This design was run with modified .lib files in place of the original ASAP7 PDK's. Gate delays, capacitances and power were changed (see the excerpt below), so these are not the results of the original ASAP7. The PDK's .lef, .gds and wire RC files are unchanged.

===== src/rtl/s38584_sched_pkg.sv =====
// s38584_sched_pkg: shared state encoding, default sizes and a clog2 helper
package s38584_sched_pkg;
    typedef enum logic [1:0] {IDLE, GRANT, CMP, RESP} state_t;
    localparam int NREQ_DEF = 4;
    localparam int KW_DEF = 2;
    localparam int TO_CYCLES_DEF = 15;
    function automatic int clog2(input int v);
        int r = 0;
        while ((1 << r) < v) r++;
        return r;
    endfunction
endpackage


===== src/rtl/s38584_rr_arb.sv =====
// s38584_rr_arb: combinational round-robin pick, searching upward from ptr with wrap
module s38584_rr_arb import s38584_sched_pkg::*; #(
    parameter int NREQ = NREQ_DEF,
    parameter int PW = clog2(NREQ_DEF)
) (
    input  logic [NREQ-1:0] req,
    input  logic [PW-1:0]   ptr,
    output logic [NREQ-1:0] win,
    output logic [PW-1:0]   idx,
    output logic            any
);
    always_comb begin
        win = '0;
        idx = '0;
        // walk the search order backwards so the closest request to ptr is assigned last
        for (int i = NREQ - 1; i >= 0; i--)
            if (req[(int'(ptr) + i) % NREQ]) begin
                idx = PW'((int'(ptr) + i) % NREQ);
                win = NREQ'(1) << ((int'(ptr) + i) % NREQ);
            end
    end
    assign any = |req;
endmodule


===== src/rtl/s38584_match_sched.sv =====
// s38584_match_sched: round-robin shared tag matcher; S38584_SCHED_TIMEOUT_EN adds a GRANT-wait timeout
module s38584_match_sched import s38584_sched_pkg::*; #(
    parameter int NREQ = NREQ_DEF,
    parameter int KW = KW_DEF,
    parameter int TO_CYCLES = TO_CYCLES_DEF
) (
    input  logic             CK,
    input  logic             g35,
    input  logic             inhibit,
    input  logic [NREQ-1:0]  req,
    input  logic [NREQ-1:0]  tag_vld,
    input  logic [NREQ*KW-1:0] tag,
    input  logic             cfg_we,
    input  logic [KW-1:0]    cfg_ref,
    output logic [NREQ-1:0]  gnt,
    output logic             ack,
    output logic             hit,
    output logic             err,
    output logic [NREQ-1:0]  stat,
    output logic             busy
);
    localparam int PW = clog2(NREQ);
    state_t state, nxt;
    logic [PW-1:0] ptr, w, widx;
    logic [NREQ-1:0] win;
    logic [KW-1:0] ref_q, cap;
    logic any, start, abort, to, m, match, err_q;

    s38584_rr_arb #(.NREQ(NREQ), .PW(PW)) u_arb (
        .req(req), .ptr(ptr), .win(win), .idx(widx), .any(any)
    );

    assign start = !inhibit && any;
    assign abort = !req[w];
    assign m = cap == ref_q;

`ifdef S38584_SCHED_TIMEOUT_EN
    localparam int TW = clog2(TO_CYCLES + 1);
    logic [TW-1:0] cnt;
    always_ff @(posedge CK)
        cnt <= (!g35 || state != GRANT) ? '0 : cnt + 1'b1;
    assign to = state == GRANT && cnt == TW'(TO_CYCLES);
`else
    assign to = 1'b0;
`endif

    always_comb begin
        nxt = state;
        case (state)
            IDLE:  nxt = start ? GRANT : IDLE;
            GRANT: nxt = abort ? RESP : tag_vld[w] ? CMP : to ? RESP : GRANT;
            CMP:   nxt = RESP;
            RESP:  nxt = IDLE;
        endcase
    end

    always_ff @(posedge CK) begin
        if (!g35) begin
            state <= IDLE;
            gnt <= '0;
            ptr <= '0;
            w <= '0;
            cap <= '0;
            ref_q <= '0;
            match <= 1'b0;
            err_q <= 1'b0;
            stat <= '0;
        end else begin
            state <= nxt;
            if (cfg_we) ref_q <= cfg_ref;
            case (state)
                IDLE: if (start) begin
                    gnt <= win;
                    w <= widx;
                end
                GRANT: if (abort || (!tag_vld[w] && to)) begin
                    gnt <= '0;
                    err_q <= 1'b1;
                    match <= 1'b0;
                end else if (tag_vld[w]) cap <= tag[int'(w)*KW +: KW];
                // compare uses the pre-write ref, so a same-edge cfg_we is not seen
                CMP: begin
                    gnt <= '0;
                    err_q <= 1'b0;
                    match <= m;
                    if (m) stat[w] <= ~stat[w];
                end
                RESP: ptr <= (w == PW'(NREQ - 1)) ? '0 : w + 1'b1;
            endcase
        end
    end

    assign ack = state == RESP;
    assign hit = ack && match;
    assign err = ack && err_q;
    assign busy = state != IDLE;
endmodule


===== config.mk =====
export PLATFORM = asap7
export DESIGN_NAME = s38584_match_sched
export DESIGN_NICKNAME = d
export VERILOG_FILES = /design/src/rtl/s38584_sched_pkg.sv /design/src/rtl/s38584_rr_arb.sv /design/src/rtl/s38584_match_sched.sv
export SDC_FILE = /design/constraint.sdc
export NUM_CORES = 1
export LEC_CHECK = 0
export BC_NLDM_LIB_FILES = /design/modified/asap7sc7p5t_AO_RVT_FF_nldm_211120.lib /design/modified/asap7sc7p5t_INVBUF_RVT_FF_nldm_220122.lib /design/modified/asap7sc7p5t_OA_RVT_FF_nldm_211120.lib /design/modified/asap7sc7p5t_SIMPLE_RVT_FF_nldm_211120.lib /design/modified/asap7sc7p5t_SEQ_RVT_FF_nldm_220123.lib
export BUFFER_PORTS_ARGS = -buffer_cell BUFx2_ASAP7_75t_R
export CORE_MARGIN = 3
export CORE_UTILIZATION = 31
export CORNER = BC
export CTS_CLUSTER_DIAMETER = 10
export DETAILED_ROUTE_END_ITERATION = 10
export SLEW_MARGIN = 40
export SYNTH_ARGS = -nofsm -noshare
export SYNTH_HDL_FRONTEND = slang
export SYNTH_SLANG_ARGS = --single-unit

===== constraint.sdc =====
# times in ps, capacitances in fF
create_clock -name CK -period 160 [get_ports CK]
set_input_delay 8 -clock CK [delete_from_list [all_inputs] [get_ports CK]]
set_output_delay 8 -clock CK [all_outputs]
set_load 5 [all_outputs]

===== asap7_excerpts/config.mk =====
# Excerpt of asap7/config.mk
# A value set with ?= is a default, which the design's own settings replace.
export DONT_USE_CELLS          = *x1p*_ASAP7* *xp*_ASAP7*
export DONT_USE_CELLS          += SDF* ICG*
export MIN_ROUTING_LAYER       ?= M2
export MIN_CLK_ROUTING_LAYER   ?= M4
export MAX_ROUTING_LAYER       ?= M7

===== asap7_excerpts/tech.lef =====
# Excerpt of asap7/lef/asap7_tech_1x_201209.lef
LAYER M2
  TYPE ROUTING ;
  DIRECTION HORIZONTAL ;
  WIDTH 0.018 ;
  PITCH 0.045 0.036 ;
END M2
LAYER M3
  TYPE ROUTING ;
  DIRECTION VERTICAL ;
  PITCH 0.036 ;
  WIDTH 0.018 ;
END M3
LAYER M4
  TYPE ROUTING ;
  DIRECTION HORIZONTAL ;
  PITCH 0.048 ;
  WIDTH 0.024 ;
END M4
LAYER M5
  TYPE ROUTING ;
  DIRECTION VERTICAL ;
  PITCH 0.048 ;
  WIDTH 0.024 ;
END M5
LAYER M6
  TYPE ROUTING ;
  DIRECTION HORIZONTAL ;
  PITCH 0.064 ;
  WIDTH 0.032 ;
END M6
LAYER M7
  TYPE ROUTING ;
  DIRECTION VERTICAL ;
  PITCH 0.064 ;
  WIDTH 0.032 ;
  TYPE ROUTING ;
  DIRECTION VERTICAL ;
END M7
# Excerpt of asap7/lef/asap7sc7p5t_28_R_1x_220121a.lef
SITE asap7sc7p5t
  CLASS CORE ;
  SIZE 0.054 BY 0.270 ;
END asap7sc7p5t

===== asap7_excerpts/setRC.tcl =====
# Excerpt of asap7/setRC.tcl
# Resistance in kohm and capacitance in fF, per um of wire. Final timing uses extracted values instead.
set_layer_rc -layer M2 -resistance 4.62311E-02 -capacitance 1.84542E-01
set_layer_rc -layer M3 -resistance 3.63251E-02 -capacitance 1.53955E-01
set_layer_rc -layer M4 -resistance 2.03083E-02 -capacitance 1.89434E-01
set_layer_rc -layer M5 -resistance 1.93005E-02 -capacitance 1.71593E-01
set_layer_rc -layer M6 -resistance 1.18619E-02 -capacitance 1.76146E-01
set_layer_rc -layer M7 -resistance 1.25311E-02 -capacitance 1.47030E-01
set_wire_rc -signal -resistance 3.23151E-02 -capacitance 1.73323E-01
set_wire_rc -clock -resistance 5.13971E-02 -capacitance 1.44549E-01

===== asap7_excerpts/modified/cells.lib =====
/* Modified .lib (not the original ASAP7 values) */
/* Excerpt of the modified library that the flow read. Cells: for some kinds of gate, the type with
   the most instances after synthesis of run 1. Some cells of the worst setup path after synthesis
   of run 1 are included. Some of that path's arcs have their delay table, with only the index
   points near the path's slews and loads. The other tables are samples, cut to their first index
   points. All files have the units and conditions of the first. Other cells, attributes and tables
   are omitted. */
/* /design/modified/asap7sc7p5t_AO_RVT_FF_nldm_211120.lib (modified) */
library (asap7sc7p5t_AO_RVT_FF_nldm_211120) {
  delay_model : table_lookup;
  capacitive_load_unit (1,ff);
  leakage_power_unit : "1pW";
  time_unit : "1ps";
  voltage_unit : "1V";
  nom_voltage : 0.77;
  lu_table_template (delay_template_7x7_x1) {
    variable_1 : input_net_transition;
    variable_2 : total_output_net_capacitance;
  }
  power_lut_template (power_template_7x7_x1) {
    variable_1 : input_transition_time;
    variable_2 : total_output_net_capacitance;
  }
  cell (AO21x1_ASAP7_75t_R) {
    area : 0.08748;
    leakage_power () {
      value : 117.282;
    }
    pin (Y) {
      direction : output;
      function : "(A1 * A2) + (B)";
      timing () {
        related_pin : "A1";
        timing_sense : positive_unate;
        timing_type : combinational;
        cell_rise (delay_template_7x7_x1) {
          index_1 ("5, 10");
          index_2 ("0.72, 1.44");
          values ( \
            "7.3833, 8.74536", \
            "7.90902, 9.2733" \
          );
        }
      }
      internal_power () {
        related_pin : "B";
        when : "(!A1 * !A2)";
        rise_power (power_template_7x7_x1) {
          index_1 ("5, 10");
          index_2 ("0.72, 1.44, 2.88");
          values ( \
            "0.110861, 0.116076, 0.120599", \
            "0.105538, 0.10983, 0.114511" \
          );
        }
      }
    }
    pin (A1) {
      direction : input;
      capacitance : 0.508407;
    }
    pin (A2) {
      direction : input;
      capacitance : 0.520022;
    }
    pin (B) {
      direction : input;
      capacitance : 0.52026;
    }
  }
}
/* /design/modified/asap7sc7p5t_INVBUF_RVT_FF_nldm_220122.lib (modified) */
library (asap7sc7p5t_INVBUF_RVT_FF_nldm_211120) {
  lu_table_template (delay_template_7x7_x1) {
    variable_1 : input_net_transition;
    variable_2 : total_output_net_capacitance;
  }
  cell (BUFx2_ASAP7_75t_R) {
    area : 0.0729;
    leakage_power () {
      value : 63.4944;
    }
    pin (Y) {
      direction : output;
      function : "A";
    }
    pin (A) {
      direction : input;
      capacitance : 0.461634;
    }
  }
  cell (BUFx6f_ASAP7_75t_R) {
    area : 0.1458;
    pin (Y) {
      direction : output;
      function : "A";
      timing () {
        related_pin : "A";
        timing_sense : positive_unate;
        timing_type : combinational;
        cell_rise (delay_template_7x7_x1) {
          index_1 ("10, 20, 40");
          index_2 ("5.76, 11.52, 23.04");
          values ( \
            "7.65601, 9.19937, 12.0577", \
            "9.01005, 10.5601, 13.4357", \
            "10.8762, 12.4651, 15.3397" \
          );
        }
        cell_fall (delay_template_7x7_x1) {
          index_1 ("5, 10, 20");
          index_2 ("5.76, 11.52, 23.04");
          values ( \
            "7.04529, 8.49786, 11.0747", \
            "7.94157, 9.40485, 11.9765", \
            "9.58489, 11.0214, 13.5915" \
          );
        }
      }
    }
    pin (A) {
      direction : input;
      capacitance : 1.06653;
    }
  }
  cell (INVx1_ASAP7_75t_R) {
    area : 0.04374;
    leakage_power () {
      value : 40.1179;
    }
    pin (Y) {
      direction : output;
      function : "!A";
    }
    pin (A) {
      direction : input;
      capacitance : 0.50595;
    }
  }
  cell (INVx6_ASAP7_75t_R) {
    area : 0.11664;
    pin (Y) {
      direction : output;
      function : "!A";
      timing () {
        related_pin : "A";
        timing_sense : negative_unate;
        timing_type : combinational;
        cell_fall (delay_template_7x7_x1) {
          index_1 ("5, 10, 20");
          index_2 ("5.76, 11.52");
          values ( \
            "3.15554, 4.52735", \
            "3.93842, 5.46928", \
            "4.98328, 7.01166" \
          );
        }
      }
    }
    pin (A) {
      direction : input;
      capacitance : 2.86123;
    }
  }
}
/* /design/modified/asap7sc7p5t_OA_RVT_FF_nldm_211120.lib (modified) */
library (asap7sc7p5t_OA_RVT_FF_nldm_211120) {
  lu_table_template (delay_template_7x7_x1) {
    variable_1 : input_net_transition;
    variable_2 : total_output_net_capacitance;
  }
  power_lut_template (power_template_7x7_x1) {
    variable_1 : input_transition_time;
    variable_2 : total_output_net_capacitance;
  }
  cell (OA211x2_ASAP7_75t_R) {
    area : 0.11664;
    leakage_power () {
      value : 79.1064;
    }
    pin (Y) {
      direction : output;
      function : "(A1 * B * C) + (A2 * B * C)";
      internal_power () {
        related_pin : "C";
        when : "(!A1 * A2 * B)";
        rise_power (power_template_7x7_x1) {
          index_1 ("5, 10");
          index_2 ("1.44, 2.88");
          values ( \
            "0.157216, 0.161326", \
            "0.155758, 0.159729" \
          );
        }
      }
    }
    pin (A1) {
      direction : input;
      capacitance : 0.589871;
    }
    pin (A2) {
      direction : input;
      capacitance : 0.621757;
    }
    pin (B) {
      direction : input;
      capacitance : 0.476349;
    }
    pin (C) {
      direction : input;
      capacitance : 0.487514;
    }
  }
  cell (OA21x2_ASAP7_75t_R) {
    area : 0.10206;
    pin (Y) {
      direction : output;
      function : "(A1 * B) + (A2 * B)";
      timing () {
        related_pin : "A2";
        timing_sense : positive_unate;
        timing_type : combinational;
        cell_rise (delay_template_7x7_x1) {
          index_1 ("5, 10, 20");
          index_2 ("1.44, 2.88");
          values ( \
            "12.4757, 14.558", \
            "13.6059, 15.6879", \
            "15.8414, 17.918" \
          );
        }
      }
    }
    pin (A1) {
      direction : input;
      capacitance : 0.674009;
    }
    pin (A2) {
      direction : input;
      capacitance : 0.706854;
    }
    pin (B) {
      direction : input;
      capacitance : 0.69359;
    }
  }
}
/* /design/modified/asap7sc7p5t_SIMPLE_RVT_FF_nldm_211120.lib (modified) */
library (asap7sc7p5t_SIMPLE_RVT_FF_nldm_250407) {
  lu_table_template (delay_template_7x7) {
    variable_1 : input_net_transition;
    variable_2 : total_output_net_capacitance;
  }
  cell (AND3x1_ASAP7_75t_R) {
    area : 0.08748;
    cell_leakage_power : 66.4168;
    leakage_power () {
      value : 66.4168;
    }
    pin (Y) {
      direction : output;
      function : "(A * B * C)";
      timing () {
        related_pin : "A";
        timing_sense : positive_unate;
        timing_type : combinational;
        cell_rise (delay_template_7x7) {
          index_1 ("5, 10, 20");
          index_2 ("0.72, 1.44");
          values ( \
            "8.97926, 10.4386", \
            "9.69511, 11.1464", \
            "11.1141, 12.573" \
          );
        }
      }
    }
    pin (A) {
      direction : input;
      capacitance : 0.54879;
    }
    pin (B) {
      direction : input;
      capacitance : 0.514455;
    }
    pin (C) {
      direction : input;
      capacitance : 0.54215;
    }
  }
  cell (NAND2x1_ASAP7_75t_R) {
    area : 0.08748;
    cell_leakage_power : 83.9762;
    leakage_power () {
      value : 83.9762;
    }
    pin (Y) {
      direction : output;
      function : "(!A) + (!B)";
      timing () {
        related_pin : "A";
        timing_sense : negative_unate;
        timing_type : combinational;
        cell_rise (delay_template_7x7) {
          index_1 ("5, 10");
          index_2 ("0.72, 1.44");
          values ( \
            "4.11012, 5.17132", \
            "4.97881, 6.04635" \
          );
        }
      }
    }
    pin (A) {
      direction : input;
      capacitance : 0.938713;
    }
    pin (B) {
      direction : input;
      capacitance : 0.940078;
    }
  }
  cell (NOR3x1_ASAP7_75t_R) {
    area : 0.16038;
    cell_leakage_power : 59.1538;
    leakage_power () {
      value : 59.1538;
    }
    pin (Y) {
      direction : output;
      function : "(!A * !B * !C)";
      timing () {
        related_pin : "B";
        timing_sense : negative_unate;
        timing_type : combinational;
        cell_rise (delay_template_7x7) {
          index_1 ("5, 10");
          index_2 ("0.72, 1.44");
          values ( \
            "5.5693, 6.8852", \
            "6.41953, 7.75785" \
          );
        }
      }
    }
    pin (A) {
      direction : input;
      capacitance : 1.49264;
    }
    pin (B) {
      direction : input;
      capacitance : 1.45235;
    }
    pin (C) {
      direction : input;
      capacitance : 1.41149;
    }
  }
  cell (OR2x2_ASAP7_75t_R) {
    area : 0.08748;
    cell_leakage_power : 149.519;
    leakage_power () {
      value : 149.519;
    }
    pin (Y) {
      direction : output;
      function : "(A) + (B)";
      timing () {
        related_pin : "A";
        timing_sense : positive_unate;
        timing_type : combinational;
        cell_rise (delay_template_7x7) {
          index_1 ("5, 10, 20");
          index_2 ("1.44, 2.88, 5.76");
          values ( \
            "8.14171, 9.48423, 11.8509", \
            "9.03131, 10.3704, 12.7414", \
            "10.708, 12.047, 14.4118" \
          );
        }
      }
    }
    pin (A) {
      direction : input;
      capacitance : 0.48226;
    }
    pin (B) {
      direction : input;
      capacitance : 0.480515;
    }
  }
  cell (XNOR2x2_ASAP7_75t_R) {
    area : 0.16038;
    cell_leakage_power : 121.948;
    leakage_power () {
      value : 121.948;
    }
    pin (Y) {
      direction : output;
      function : "(A * B) + (!A * !B)";
      timing () {
        related_pin : "A";
        timing_sense : non_unate;
        timing_type : combinational;
        cell_rise (delay_template_7x7) {
          index_1 ("5, 10, 20");
          index_2 ("1.44, 2.88");
          values ( \
            "15.1368, 16.792", \
            "15.9802, 17.6394", \
            "17.4564, 19.1134" \
          );
        }
      }
    }
    pin (A) {
      direction : input;
      capacitance : 0.85497;
    }
    pin (B) {
      direction : input;
      capacitance : 0.801329;
    }
  }
}
/* /design/modified/asap7sc7p5t_SEQ_RVT_FF_nldm_220123.lib (modified) */
library (asap7sc7p5t_SEQ_RVT_FF_nldm_220123) {
  lu_table_template (delay_template_7x7) {
    variable_1 : input_net_transition;
    variable_2 : total_output_net_capacitance;
  }
  power_lut_template (passive_power_template_7x1) {
    variable_1 : input_transition_time;
  }
  cell (DFFHQNx1_ASAP7_75t_R) {
    area : 0.2916;
    leakage_power () {
      value : 179.331;
    }
    pin (QN) {
      direction : output;
      function : "IQN";
      timing () {
        related_pin : "CLK";
        timing_sense : non_unate;
        timing_type : rising_edge;
        cell_rise (delay_template_7x7) {
          index_1 ("5, 10");
          index_2 ("0.72, 1.44");
          values ( \
            "24.9786, 27.4438", \
            "26.1426, 28.5783" \
          );
        }
      }
    }
    pin (CLK) {
      direction : input;
      capacitance : 0.52723;
      internal_power () {
        when : "(!D * !QN)";
        fall_power (passive_power_template_7x1) {
          index_1 ("5, 10");
          values ( \
            "0.598549, 0.593718" \
          );
        }
      }
    }
    pin (D) {
      direction : input;
      capacitance : 0.627563;
    }
    ff (IQN,IQNN) {
      clocked_on : "CLK";
      next_state : "!D";
    }
  }
}

The following results are with the modified .lib, not the original.
Cells and area after synthesis of run 1, for the excerpt's cell types.
Instances and area: INVx1 (number 25, area of all instances 1.094 µm²); DFFHQNx1 (number 20, area of all instances 5.832 µm²); OA211x2 (number 13, area of all instances 1.516 µm²); AO21x1 (number 13, area of all instances 1.137 µm²); AND3x1 (number 11, area of all instances 0.962 µm²); NAND2x1 (number 11, area of all instances 0.962 µm²); OA21x2 (number 10, area of all instances 1.021 µm²); BUFx2 (number 8, area of all instances 0.583 µm²); XNOR2x2 (number 6, area of all instances 0.962 µm²); NOR3x1 (number 5, area of all instances 0.802 µm²); OR2x2 (number 4, area of all instances 0.350 µm²); BUFx6f (number 2, area of all instances 0.292 µm²); INVx6 (number 1, area of all instances 0.117 µm²); types not in the excerpt (16) (number 45, area of all instances 4.666 µm²); all cells (number 174, area of all instances 20.295 µm²).

Slew, load and delay along the worst setup path after synthesis of run 1. Ideal clock, no wire load.

Path kind: reg2reg. Clock arrival at the launching flip-flop: 0.0 ps.

Arc by arc: DFFHQNx1 (timing arc CLK -> QN, edges rise -> rise, slew at the input 0.0 ps, load 1.07 fF, cell delay 25.0 ps, output arrival 25.0 ps); BUFx6f (timing arc A -> Y, edges rise -> rise, slew at the input 11.0 ps, load 7.15 fF, cell delay 8.2 ps, output arrival 33.2 ps); INVx6 (timing arc A -> Y, edges rise -> fall, slew at the input 5.6 ps, load 4.57 fF, cell delay 3.0 ps, output arrival 36.1 ps); OA211x2 (timing arc C -> Y, edges fall -> fall, slew at the input 3.4 ps, load 2.67 fF, cell delay 23.9 ps, output arrival 60.0 ps); OA211x2 (timing arc A1 -> Y, edges fall -> fall, slew at the input 11.8 ps, load 1.06 fF, cell delay 18.9 ps, output arrival 78.9 ps); BUFx6f (timing arc A -> Y, edges fall -> fall, slew at the input 8.5 ps, load 7.94 fF, cell delay 8.2 ps, output arrival 87.1 ps); NOR3x1 (timing arc B -> Y, edges fall -> rise, slew at the input 5.4 ps, load 0.71 fF, cell delay 5.6 ps, output arrival 92.8 ps); OA21x2 (timing arc A2 -> Y, edges rise -> rise, slew at the input 9.0 ps, load 0.63 fF, cell delay 12.2 ps, output arrival 105.0 ps).

Arrival time: 105.0 ps. Required time: 149.0 ps. Slack: 44.0 ps.

The following results are with the modified .lib, not the original.
==> results.md, run 1 <==
- Placed instance count: 252
- Fin nets: 221
- GRT Total Usage: 0.02695
- CTS buffer count: 3
- Final Instance Area: about 24 sq um
- Outcome: finished clean
- Tcrit/Tclk final: 0.8352
- Num ports: 34
- DR iter-0 viols: 40
- H-tree levels: 1
- DRC Markers: 0
- Final HPWL DP: 361 um
- Area contributors post-synth: DFFHQNx1 29%, OA211x2 7.5%, AO21x1 5.6%, INVx1 5.4%, OA21x2 5.0%
- Top post-synthesis cells by count: 25 x INVx1, 20 x DFFHQNx1, 13 x AO21x1, 13 x OA211x2
- Pwr Density: 19560 nW/um^2
- CTS tree: done
- Maximum clock frequency: 7.483 GHz
- Clk sinks: 20
- Post-layout min period: ~130 ps
- Leak pwr: between 0.015 and 0.02 uW
- CTS root buffer: BUFx2
- Worst Reg2Reg Path Length in Cells: 4
- Worst min path class: input port to flip-flop
- Critical Path Fanout Max: 9
- Worst setup EP type: flip-flop
- Die width: 14.09 um
- Hold depth: 2
- Worst skew pair latency: 18 ps
- Fill cells: 347
- Largest net degree at the start of global routing: 23
- Area Overhead vs Synth: 16.24%
- # diodes: 0
- Crit Path Category: flip-flop to flip-flop
- Slew headroom: 0.8674
- Worst Tran Pin Value: 42.44 ps
- Drt total wl: 436 um
- Flops & latches, synth: 20
- Critical path arrival: between 100 and 150 ps
- Synthesized area: 20.30 sq um
- Post-DP Area: 23.23 sq um
- Routed vias: 1448
- M3 wire length: 169 um
- Post-Layout Cell Count: 256
- Synth top area share: 0.2874
- Cts repair resizes: 0
- First-pass GRT wire length: 682 um
- Fin Hold WS: 2.843 ps
- Clock buffer depth: 2
- Critical path data required time: 173 ps
- Die Height: 14.09 um
- Post-synth top flop: DFFHQNx1
- Routed M4 length: about 56 um
- Die footprint: 198.6 sq um
- Final hold vios: 0
- Setup_tns: 0 ps
- Number of port buffers: 33
- Count leader, synth: INVx1
- Sequential area share after synthesis: 0.2874
- Startpoint types: flip-flop
- # rows: 29
- Final setup viols: 0
- Initial cell density of the core: 0.3221
- WL/cell: 1.703 um
- Mean Syn Cell Area: 0.1166 sq um
- Post-synth top area cell: DFFHQNx1
- Unique masters post-synth: 29
- Via density: 5.656
- Hold-fix buffers, CTS: 0
- Clock transition at the registers of the reported paths: 15 ps
- Post-synthesis cell count: 174
- Syn. warnings: 1
- GPL Wtd Cong: 0.4891
- Clock skew: 1.565 ps
- Register area: 5.832 sq um
- TritonRoute pass-1 iters: 4
- Unrepaired setup endpoints after global routing: no
- Syn Nets: around 200
- Ratio of cells with drive above 1 in the final layout: 0.4343
- Max-slew violations: 0
- Area of the multi-input gates: 11.91 sq um
- Vias in the first global route: 1396
- Async SR Flop Fraction: 0
- VDD IR max: 3.413 mV
- Post-CTS setup buffers: 0
- GRT Residual Overflow: 0
- Core area: 63.00 sq um
- Max cap viols: 0
- M2 WL: 177 um
- Post-route ant nets: 0
[routing by layer]
metal / global-route usage / share of wire / vias up
M7: 0 / 0 / -
M6: 0 / 0 / 0
M5: 0.01854 / 0.073 / 0
M4: 0.01643 / 0.13 / 18
M3: 0.04046 / 0.39 / 65
M2: 0.05899 / 0.41 / 733
M1: - / - / 632
[cells in the final DEF (no fill, tap or decap), drive strengths merged, types with 4 or more instances in the layout]
cell type / n
AND2: 9
AND3: 11
AO21: 13
AO22: 4
BUF: 39
DFFHQN: 20
INV: 26
NAND2: 11
NOR2: 5
NOR3: 5
OA21: 10
OA211: 13
OR2: 6
OR3: 4
XNOR2: 6
[critical path, cell delays in order, from the launching register on]
cell,delay [ps]
DFFHQNx1,43
OA211x2,34
OA211x2,29
NOR3x1,8
OA21x2,12
[metrics by stage]
stage	worst slack (ps)	util	power (uW)
6_report	26.36	0.3745	461.4
3_3_place_gp	24.94	0.3687	368.2
3_5_place_dp	22.94	0.3687	368.5
5_1_grt	22.15	0.3745	479.7
2_1_floorplan	44.00	-	353.8
4_1_cts	26.69	0.3745	464.9
[power by group]
| part | total, uW | switching [uW] | internal (uW) |
|---|---|---|---|
| Sequential | 195 | 19.9 | 175 |
| Clock | 99.8 | 60.5 | 39.4 |
| Combinational | 167 | 89.3 | 77.4 |
[worst paths after layout]
check                  start  endpoint  slack (ps)
hold reg to reg       cap[1]    cap[1]          35
hold / removal    cfg_ref[1]  ref_q[1]           3
setup reg to reg        w[0]    gnt[3]          26
setup / recovery        w[0]    gnt[3]          26
[layout make-up]
cell class | instances | share of cell area
clock buffer | 4 | 0.01545
inverter | 26 | 0.05130
multi-input combinational | 113 | 0.5049
sequential | 20 | 0.2472
tap | 58 | 0.07169
timing repair buffer | 35 | 0.1094
[cell families (layout without fill, tap and decap cells)]
family | count (synthesis) | in the layout | share of synthesized area
xor gates and xnor gates | 7 | 7 | 0.05532
AOI/OAI and AO/OA | 48 | 48 | 0.2543
buffers and inverters | 41 | 65 | 0.1257
and+or+nand+nor | 58 | 58 | 0.2773
DFF | 20 | 20 | 0.2874
[state kept, by name, indices dropped and copies added (netlist names)]
signal	flops
cap	2
match	1
ref_q	2
gnt	4
w	2
state	2
err_q	1
ptr	2
stat	4
Power figures use the tool's default switching activity.
==> run 2: changes to the inputs <==
==> constraint.sdc (replaced) <==
# times in ps, capacitances in fF
create_clock -name CK -period 125 [get_ports CK]
set_input_delay 6.25 -clock CK [delete_from_list [all_inputs] [get_ports CK]]
set_output_delay 6.25 -clock CK [all_outputs]
set_load 5 [all_outputs]
The following results are with the modified .lib, not the original.
==> results.md, run 2 (synthesis gave the netlist of run 1 again) <==
- Clock skew: 1.754 ps (was 1.565 ps)
- Cts repair resizes: 0 (unchanged)
- Die width: 14.09 um (unchanged)
- Ratio of cells with drive above 1 in the final layout: 0.4537 (was 0.4343)
- Delay of the slowest cell on the worst path: 31 ps (was 43 ps)
- Placed instance count: 259 (was 252)
- Fin nets: 228 (was 221)
- Clock transition at the registers of the reported paths: 15 ps (about the same)
- Area Overhead vs Synth: 19.54% (was 16.24%)
- First-pass GRT wire length: 682 um (unchanged)
- Most used cell, CP: OA211x2 (unchanged)
- Via density: 5.669 (was 5.656)
- Crit Path Category: flip-flop to flip-flop (unchanged)
- Critical R2R Capture: gnt[3] (unchanged)
- Startpoint types: flip-flop (unchanged)
- Pwr Density: 25010 nW/um^2 (was 19560 nW/um^2)
- M4 usage: 0.01543 (was 0.01643)
- R2r startpoint: w[0] (unchanged)
- Critical path startpoint: w[0] (unchanged)
- CTS tree: done (unchanged)
- Die Height: 14.09 um (unchanged)
- Final setup viols: 0 (unchanged)
- Fill cells: 359 (was 347)
- Fin Hold WS: 1.205 ps (was 2.843 ps)
- WL/cell: 1.654 um (was 1.703 um)
- Worst Tran Pin Value: 34.23 ps (was 42.44 ps)
- GRT Total Usage: 0.02722 (was 0.02695)
- # diodes: 0 (unchanged)
- End point of the critical path: gnt[3] (unchanged)
- Worst Reg2Reg Path Length in Cells: 6 (was 4)
- CTS buffer count: 3 (unchanged)
- Slew headroom: 0.8930 (was 0.8674)
- Initial cell density of the core: 0.3221 (unchanged)
- GR peak layer: M2 (unchanged)
- Clk sinks: 20 (unchanged)
- Worst R2R Setup Slack: 5 ps (was 26 ps)
- Most common cell after layout, fill and taps aside: BUFx2 (unchanged)
- DRC Markers: 0 (unchanged)
- CTS root buffer: BUFx2 (unchanged)
- Largest net degree at the start of global routing: 23 (unchanged)
- Num ports: 34 (unchanged)
- GPL Wtd Cong: 0.5039 (was 0.4891)
- Routed vias: 1491 (was 1448)
- Top Registers: gnt x4, stat x4 (unchanged)
- Post-route ant nets: 0 (unchanged)
- Outcome: finished clean (unchanged)
- Worst-path cell with the longest stage delay: DFFHQNx1 (unchanged)
- CP Buf/Inv Count: 2 (was 0)
- Unrepaired setup endpoints after global routing: no (unchanged)
- Maximum clock frequency: 8.343 GHz (was 7.483 GHz)
- TritonRoute pass-1 iters: 4 (unchanged)
- Final Instance Area: 24.26 sq um (was 23.59 sq um)
- Critical path data required time: 137 ps (was 173 ps)
- Final hold vios: 0 (unchanged)
- Worst skew pair latency: 18 ps (about the same)
- # rows: 29 (unchanged)
- Core area: 63.00 sq um (unchanged)
- Critical path depth in cells: 6 (was 4)
- Cells along the critical path: BUFx6f -> INVx6 -> OA211x2 -> OA211x2 -> NOR3x1 -> OA21x2 (was OA211x2 -> OA211x2 -> NOR3x1 -> OA21x2)
- H-tree levels: 1 (unchanged)
- Clock buffer depth: 2 (unchanged)
- Tcrit/Tclk final: 0.9588 (was 0.8352)
- Critical Path Fanout Max: 7 (was 9)
- Vias in the first global route: 1379 (was 1396)
- Area of the multi-input gates: 11.91 sq um (unchanged)
- GRT Residual Overflow: 0 (unchanged)
- Register area: 5.832 sq um (unchanged)
- Worst path top cell family by delay: compound AO/OA/AOI/OAI gates (unchanged)
- Critical path arrival: 132 ps (was 147 ps)
- M3 usage in global routing: 0.03985 (was 0.04046)
- Setup_tns: 0 ps (unchanged)
- Max-slew violations: 0 (unchanged)
- Post-Layout Cell Count: 263 (was 256)
- Number of port buffers: 33 (unchanged)
- VDD IR max: 4.240 mV (was 3.413 mV)
- Worst setup EP type: flip-flop (unchanged)
- Post-DP Area: 23.90 sq um (was 23.23 sq um)
- Die footprint: 198.6 sq um (unchanged)
- Max cap viols: 0 (unchanged)
- Worst min path class: input port to flip-flop (unchanged)
- Post-CTS setup buffers: 0 (unchanged)
- Final HPWL DP: 366.3 um (was 361 um)
- Post-layout min period: 119.9 ps (was 133.6 ps)
- Leak pwr: 0.01583 uW (was 0.01522 uW)
- Commonest cells after routing, fill and taps aside: 36 x BUFx2, 25 x INVx1, 20 x DFFHQNx1 (unchanged)
- DR iter-0 viols: 27 (was 40)
- Drt total wl: 435 um (was 436 um)
- Hold-fix buffers, CTS: 0 (unchanged)
- GR Util M2: 0.05963 (was 0.05899)
## run 2: cell count changes in the layout (fill, tap and decap cells not counted), sizes merged
cell,delta
BUF,+7
## run 2: through the flow
stage	power, uW	util	worst slack [ps]
after floorplan	452.8	-	9.004
after global routing	630.0	0.3851	1.570
after global placement	487.4	0.3793	4.932
after detailed placement	487.7	0.3793	3.560
after CTS	611.0	0.3851	6.159
final	606.8	0.3851	5.146
## run 2: area by class of cell
class / instances / share of cell area
Tap cell: 58 / 0.06971
Inverter: 26 / 0.04988
Timing Repair Buffer: 42 / 0.1340
Sequential cell: 20 / 0.2404
Clock buffer: 4 / 0.01502
Multi-Input combinational cell: 113 / 0.4910
## run 2: worst reg2reg max path: cells and delay by family (launching register included)
kind                   cells  stage delay (ps)
buffers and inverters      2               12
flip-flops                 1               31
AO/OA/AOI/OAI              3               63
AND/OR/NAND/NOR            1                9
## run 2: routing by layer
layer  vias to the layer above  wire [um]
M1                         646          -
M2                         769        177
M3                          59        166
M4                          17         52
M5                           0         38
M6                           0          0
M7                           -          0
## run 2: where the power goes
group	total [uW]	internal, uW	switching [uW]
registers	242	224	17.8
clock network	127	50.4	76.9
logic	238	112	126
total	607	387	220
## run 2: worst min path at each step
stage,start,depth (start not counted),slack [ps],endpoint
floorplan,g35,3,15,w[0]
CTS,cfg_ref[1],2,1,ref_q[1]
finish,cfg_ref[1],2,1,ref_q[1]
global route,cfg_ref[1],2,0.09,ref_q[1]
global placement,cfg_ref[1],2,22,ref_q[1]
detailed placement,cfg_ref[1],2,22,ref_q[1]
==> run 3: changes to the inputs <==
--- a/config.mk
+++ b/config.mk
@@ -8,10 +8,11 @@
 export BC_NLDM_LIB_FILES = /design/modified/asap7sc7p5t_AO_RVT_FF_nldm_211120.lib /design/modified/asap7sc7p5t_INVBUF_RVT_FF_nldm_220122.lib /design/modified/asap7sc7p5t_OA_RVT_FF_nldm_211120.lib /design/modified/asap7sc7p5t_SIMPLE_RVT_FF_nldm_211120.lib /design/modified/asap7sc7p5t_SEQ_RVT_FF_nldm_220123.lib
 export BUFFER_PORTS_ARGS = -buffer_cell BUFx2_ASAP7_75t_R
 export CORE_MARGIN = 3
-export CORE_UTILIZATION = 31
+export CORE_UTILIZATION = 50
 export CORNER = BC
 export CTS_CLUSTER_DIAMETER = 10
 export DETAILED_ROUTE_END_ITERATION = 10
+export PLACE_DENSITY = 0.75
 export SLEW_MARGIN = 40
 export SYNTH_ARGS = -nofsm -noshare
 export SYNTH_HDL_FRONTEND = slang
The following results are with the modified .lib, not the original.
==> results.md, run 3 (synthesis gave the netlist of run 1 again) <==
- Outcome: finished clean (unchanged)
- Via density: 6.313 (was 5.669)
- GPL Wtd Cong: 0.4799 (was 0.5039)
- M2 WL: 148 um (was 177 um)
- Final hold vios: 0 (unchanged)
- Final setup viols: 0 (unchanged)
- Final core utilization: 0.6368 (was 0.3851)
- Top sig layer: M5 (unchanged)
- VDD IR max: 6.686 mV (was 4.240 mV)
- Pwr Density: 25560 nW/um^2 (was 25010 nW/um^2)
- Post-route ant nets: 0 (unchanged)
- Critical Path Fanout Max: 16 (was 7)
- Most common cell after layout, fill and taps aside: BUFx2 (unchanged)
- DRC Markers: 0 (unchanged)
- H-tree levels: 1 (unchanged)
- Worst min path class: input port to flip-flop (unchanged)
- Post-CTS setup buffers: 0 (unchanged)
- Slew headroom: 0.8886 (was 0.8930)
- M3 wire length: 214 um (was 166 um)
- Initial cell density of the core: 0.5408 (was 0.3221)
- Clock transition at the registers of the reported paths: 15 ps (about the same)
- Routed M4 length: 63 um (was 52 um)
- Leak pwr: 0.01587 uW (was 0.01583 uW)
- Number of port buffers: 33 (unchanged)
- GRT Residual Overflow: 0 (unchanged)
- Largest net degree at the start of global routing: 23 (unchanged)
- Critical path data required time: 137 ps (about the same)
- Worst setup EP type: flip-flop (unchanged)
- WL/cell: 1.811 um (was 1.654 um)
- Routed vias: 1572 (was 1491)
- Worst Tran Pin Value: 35.64 ps (was 34.23 ps)
- Clock buffer depth: 2 (unchanged)
- Max-slew violations: 0 (unchanged)
- Clock skew: 1.823 ps (was 1.754 ps)
- CTS buffer count: 3 (unchanged)
- Vias in the first global route: 1500 (was 1379)
- Fill cells: 213 (was 359)
- Register area: 5.832 sq um (unchanged)
- Commonest cells after routing, fill and taps aside: 37 x BUFx2, 25 x INVx1, 20 x DFFHQNx1 (was 36 x BUFx2, 25 x INVx1, 20 x DFFHQNx1)
- Ratio of cells with drive above 1 in the final layout: 0.4537 (unchanged)
- Max cap viols: 0 (unchanged)
- Area Overhead vs Synth: 17.75% (was 19.54%)
- Num ports: 34 (unchanged)
- TritonRoute pass-1 iters: 2 (was 4)
- Tcrit/Tclk final: 0.9458 (was 0.9588)
- Die footprint: 153.0 sq um (was 198.6 sq um)
- Drt total wl: 451 um (was 435 um)
- GRT Total Usage: 0.03630 (was 0.02722)
- Area of the multi-input gates: 11.91 sq um (unchanged)
- # diodes: 0 (unchanged)
- Unrepaired setup endpoints after global routing: no (unchanged)
- CTS tree: done (unchanged)
- Setup_tns: 0 ps (unchanged)
- Pwr Total: 610.9 uW (was 606.8 uW)
- Fin nets: 228 (unchanged)
- Maximum clock frequency: 8.459 GHz (was 8.343 GHz)
- Clk sinks: 20 (unchanged)
- Die width: 12.37 um (was 14.09 um)
- Core area: 37.53 sq um (was 63.00 sq um)
- First-pass GRT wire length: 719 um (was 682 um)
- DR iter-0 viols: 51 (was 27)
- Worst skew pair latency: 18 ps (about the same)
- Crit Path Category: flip-flop to flip-flop (unchanged)
- Critical path arrival: 131 ps (was 132 ps)
- # rows: 22 (was 29)
- CTS root buffer: BUFx2 (unchanged)
- Post-layout min period: 118.2 ps (was 119.9 ps)
- Startpoint types: flip-flop (unchanged)
- Top Registers: gnt x4, stat x4 (unchanged)
- Final HPWL DP: 371.5 um (was 366.3 um)
- Die Height: 12.37 um (was 14.09 um)
[run 3: cell types whose count changed in the layout (fill, tap and decap cells not counted)]
| cell | delta |
|---|---|
| BUFx3 | -2 |
| BUFx6f | +1 |
| BUFx2 | +1 |
[run 3: area by class of cell]
class / count / share of cell area
Multi-Input combinational cell: 113 / 0.4985
Inverter: 26 / 0.05064
Tap cell: 44 / 0.05369
Sequential cell: 20 / 0.2441
Clock buffer: 4 / 0.01525
Timing Repair Buffer: 42 / 0.1379
[run 3: report_power, final]
part	leakage, uW	switching, uW	internal, uW
clock	0.000190	78.5	50.4
sequential	0.00389	12.9	224
combinational	0.0118	132	113
[run 3: routing by layer]
layer,global-route usage,vias to the layer above
M7,0,-
M6,0,0
M5,0.01356,0
M4,0.02615,22
M3,0.07259,81
M2,0.06518,823
M1,-,646
[run 3: worst max-delay path, cell delays in order, from the launching register on]
cell and delay (ps):
DFFHQNx1 28, BUFx6f 9, NAND2x1 3, OA211x2 21
OA211x2 28, NOR3x1 8, OA21x2 12
[run 3: path summary, 6_finish.rpt]
kind | start | endpoint | slack (ps) | depth (start not counted)
max | w[1] | gnt[2] | 7 | 6
min | cfg_ref[1] | ref_q[1] | 1 | 2
max reg2reg | w[1] | gnt[2] | 7 | 6
min reg2reg | cap[0] | cap[0] | 35 | 3
[run 3: per-stage QoR]
step	hold WS (ps)	worst slack [ps]	instances	instance area [sq um]
after floorplan	15.10	9.004	174	20.30
after global placement	21.93	7.244	244	23.46
after detailed placement	21.90	5.524	244	23.46
after CTS	1.256	7.411	248	23.82
after global routing	0.08430	2.955	249	23.90
final	1.106	6.781	249	23.90
[run 3: repair_timing]
action / CTS / global route
hold endpoints to repair: 0 / 1
gates resized for setup: 0 / 0
endpoints found under the setup margin: 0 / 0
hold buffers: 0 / 1
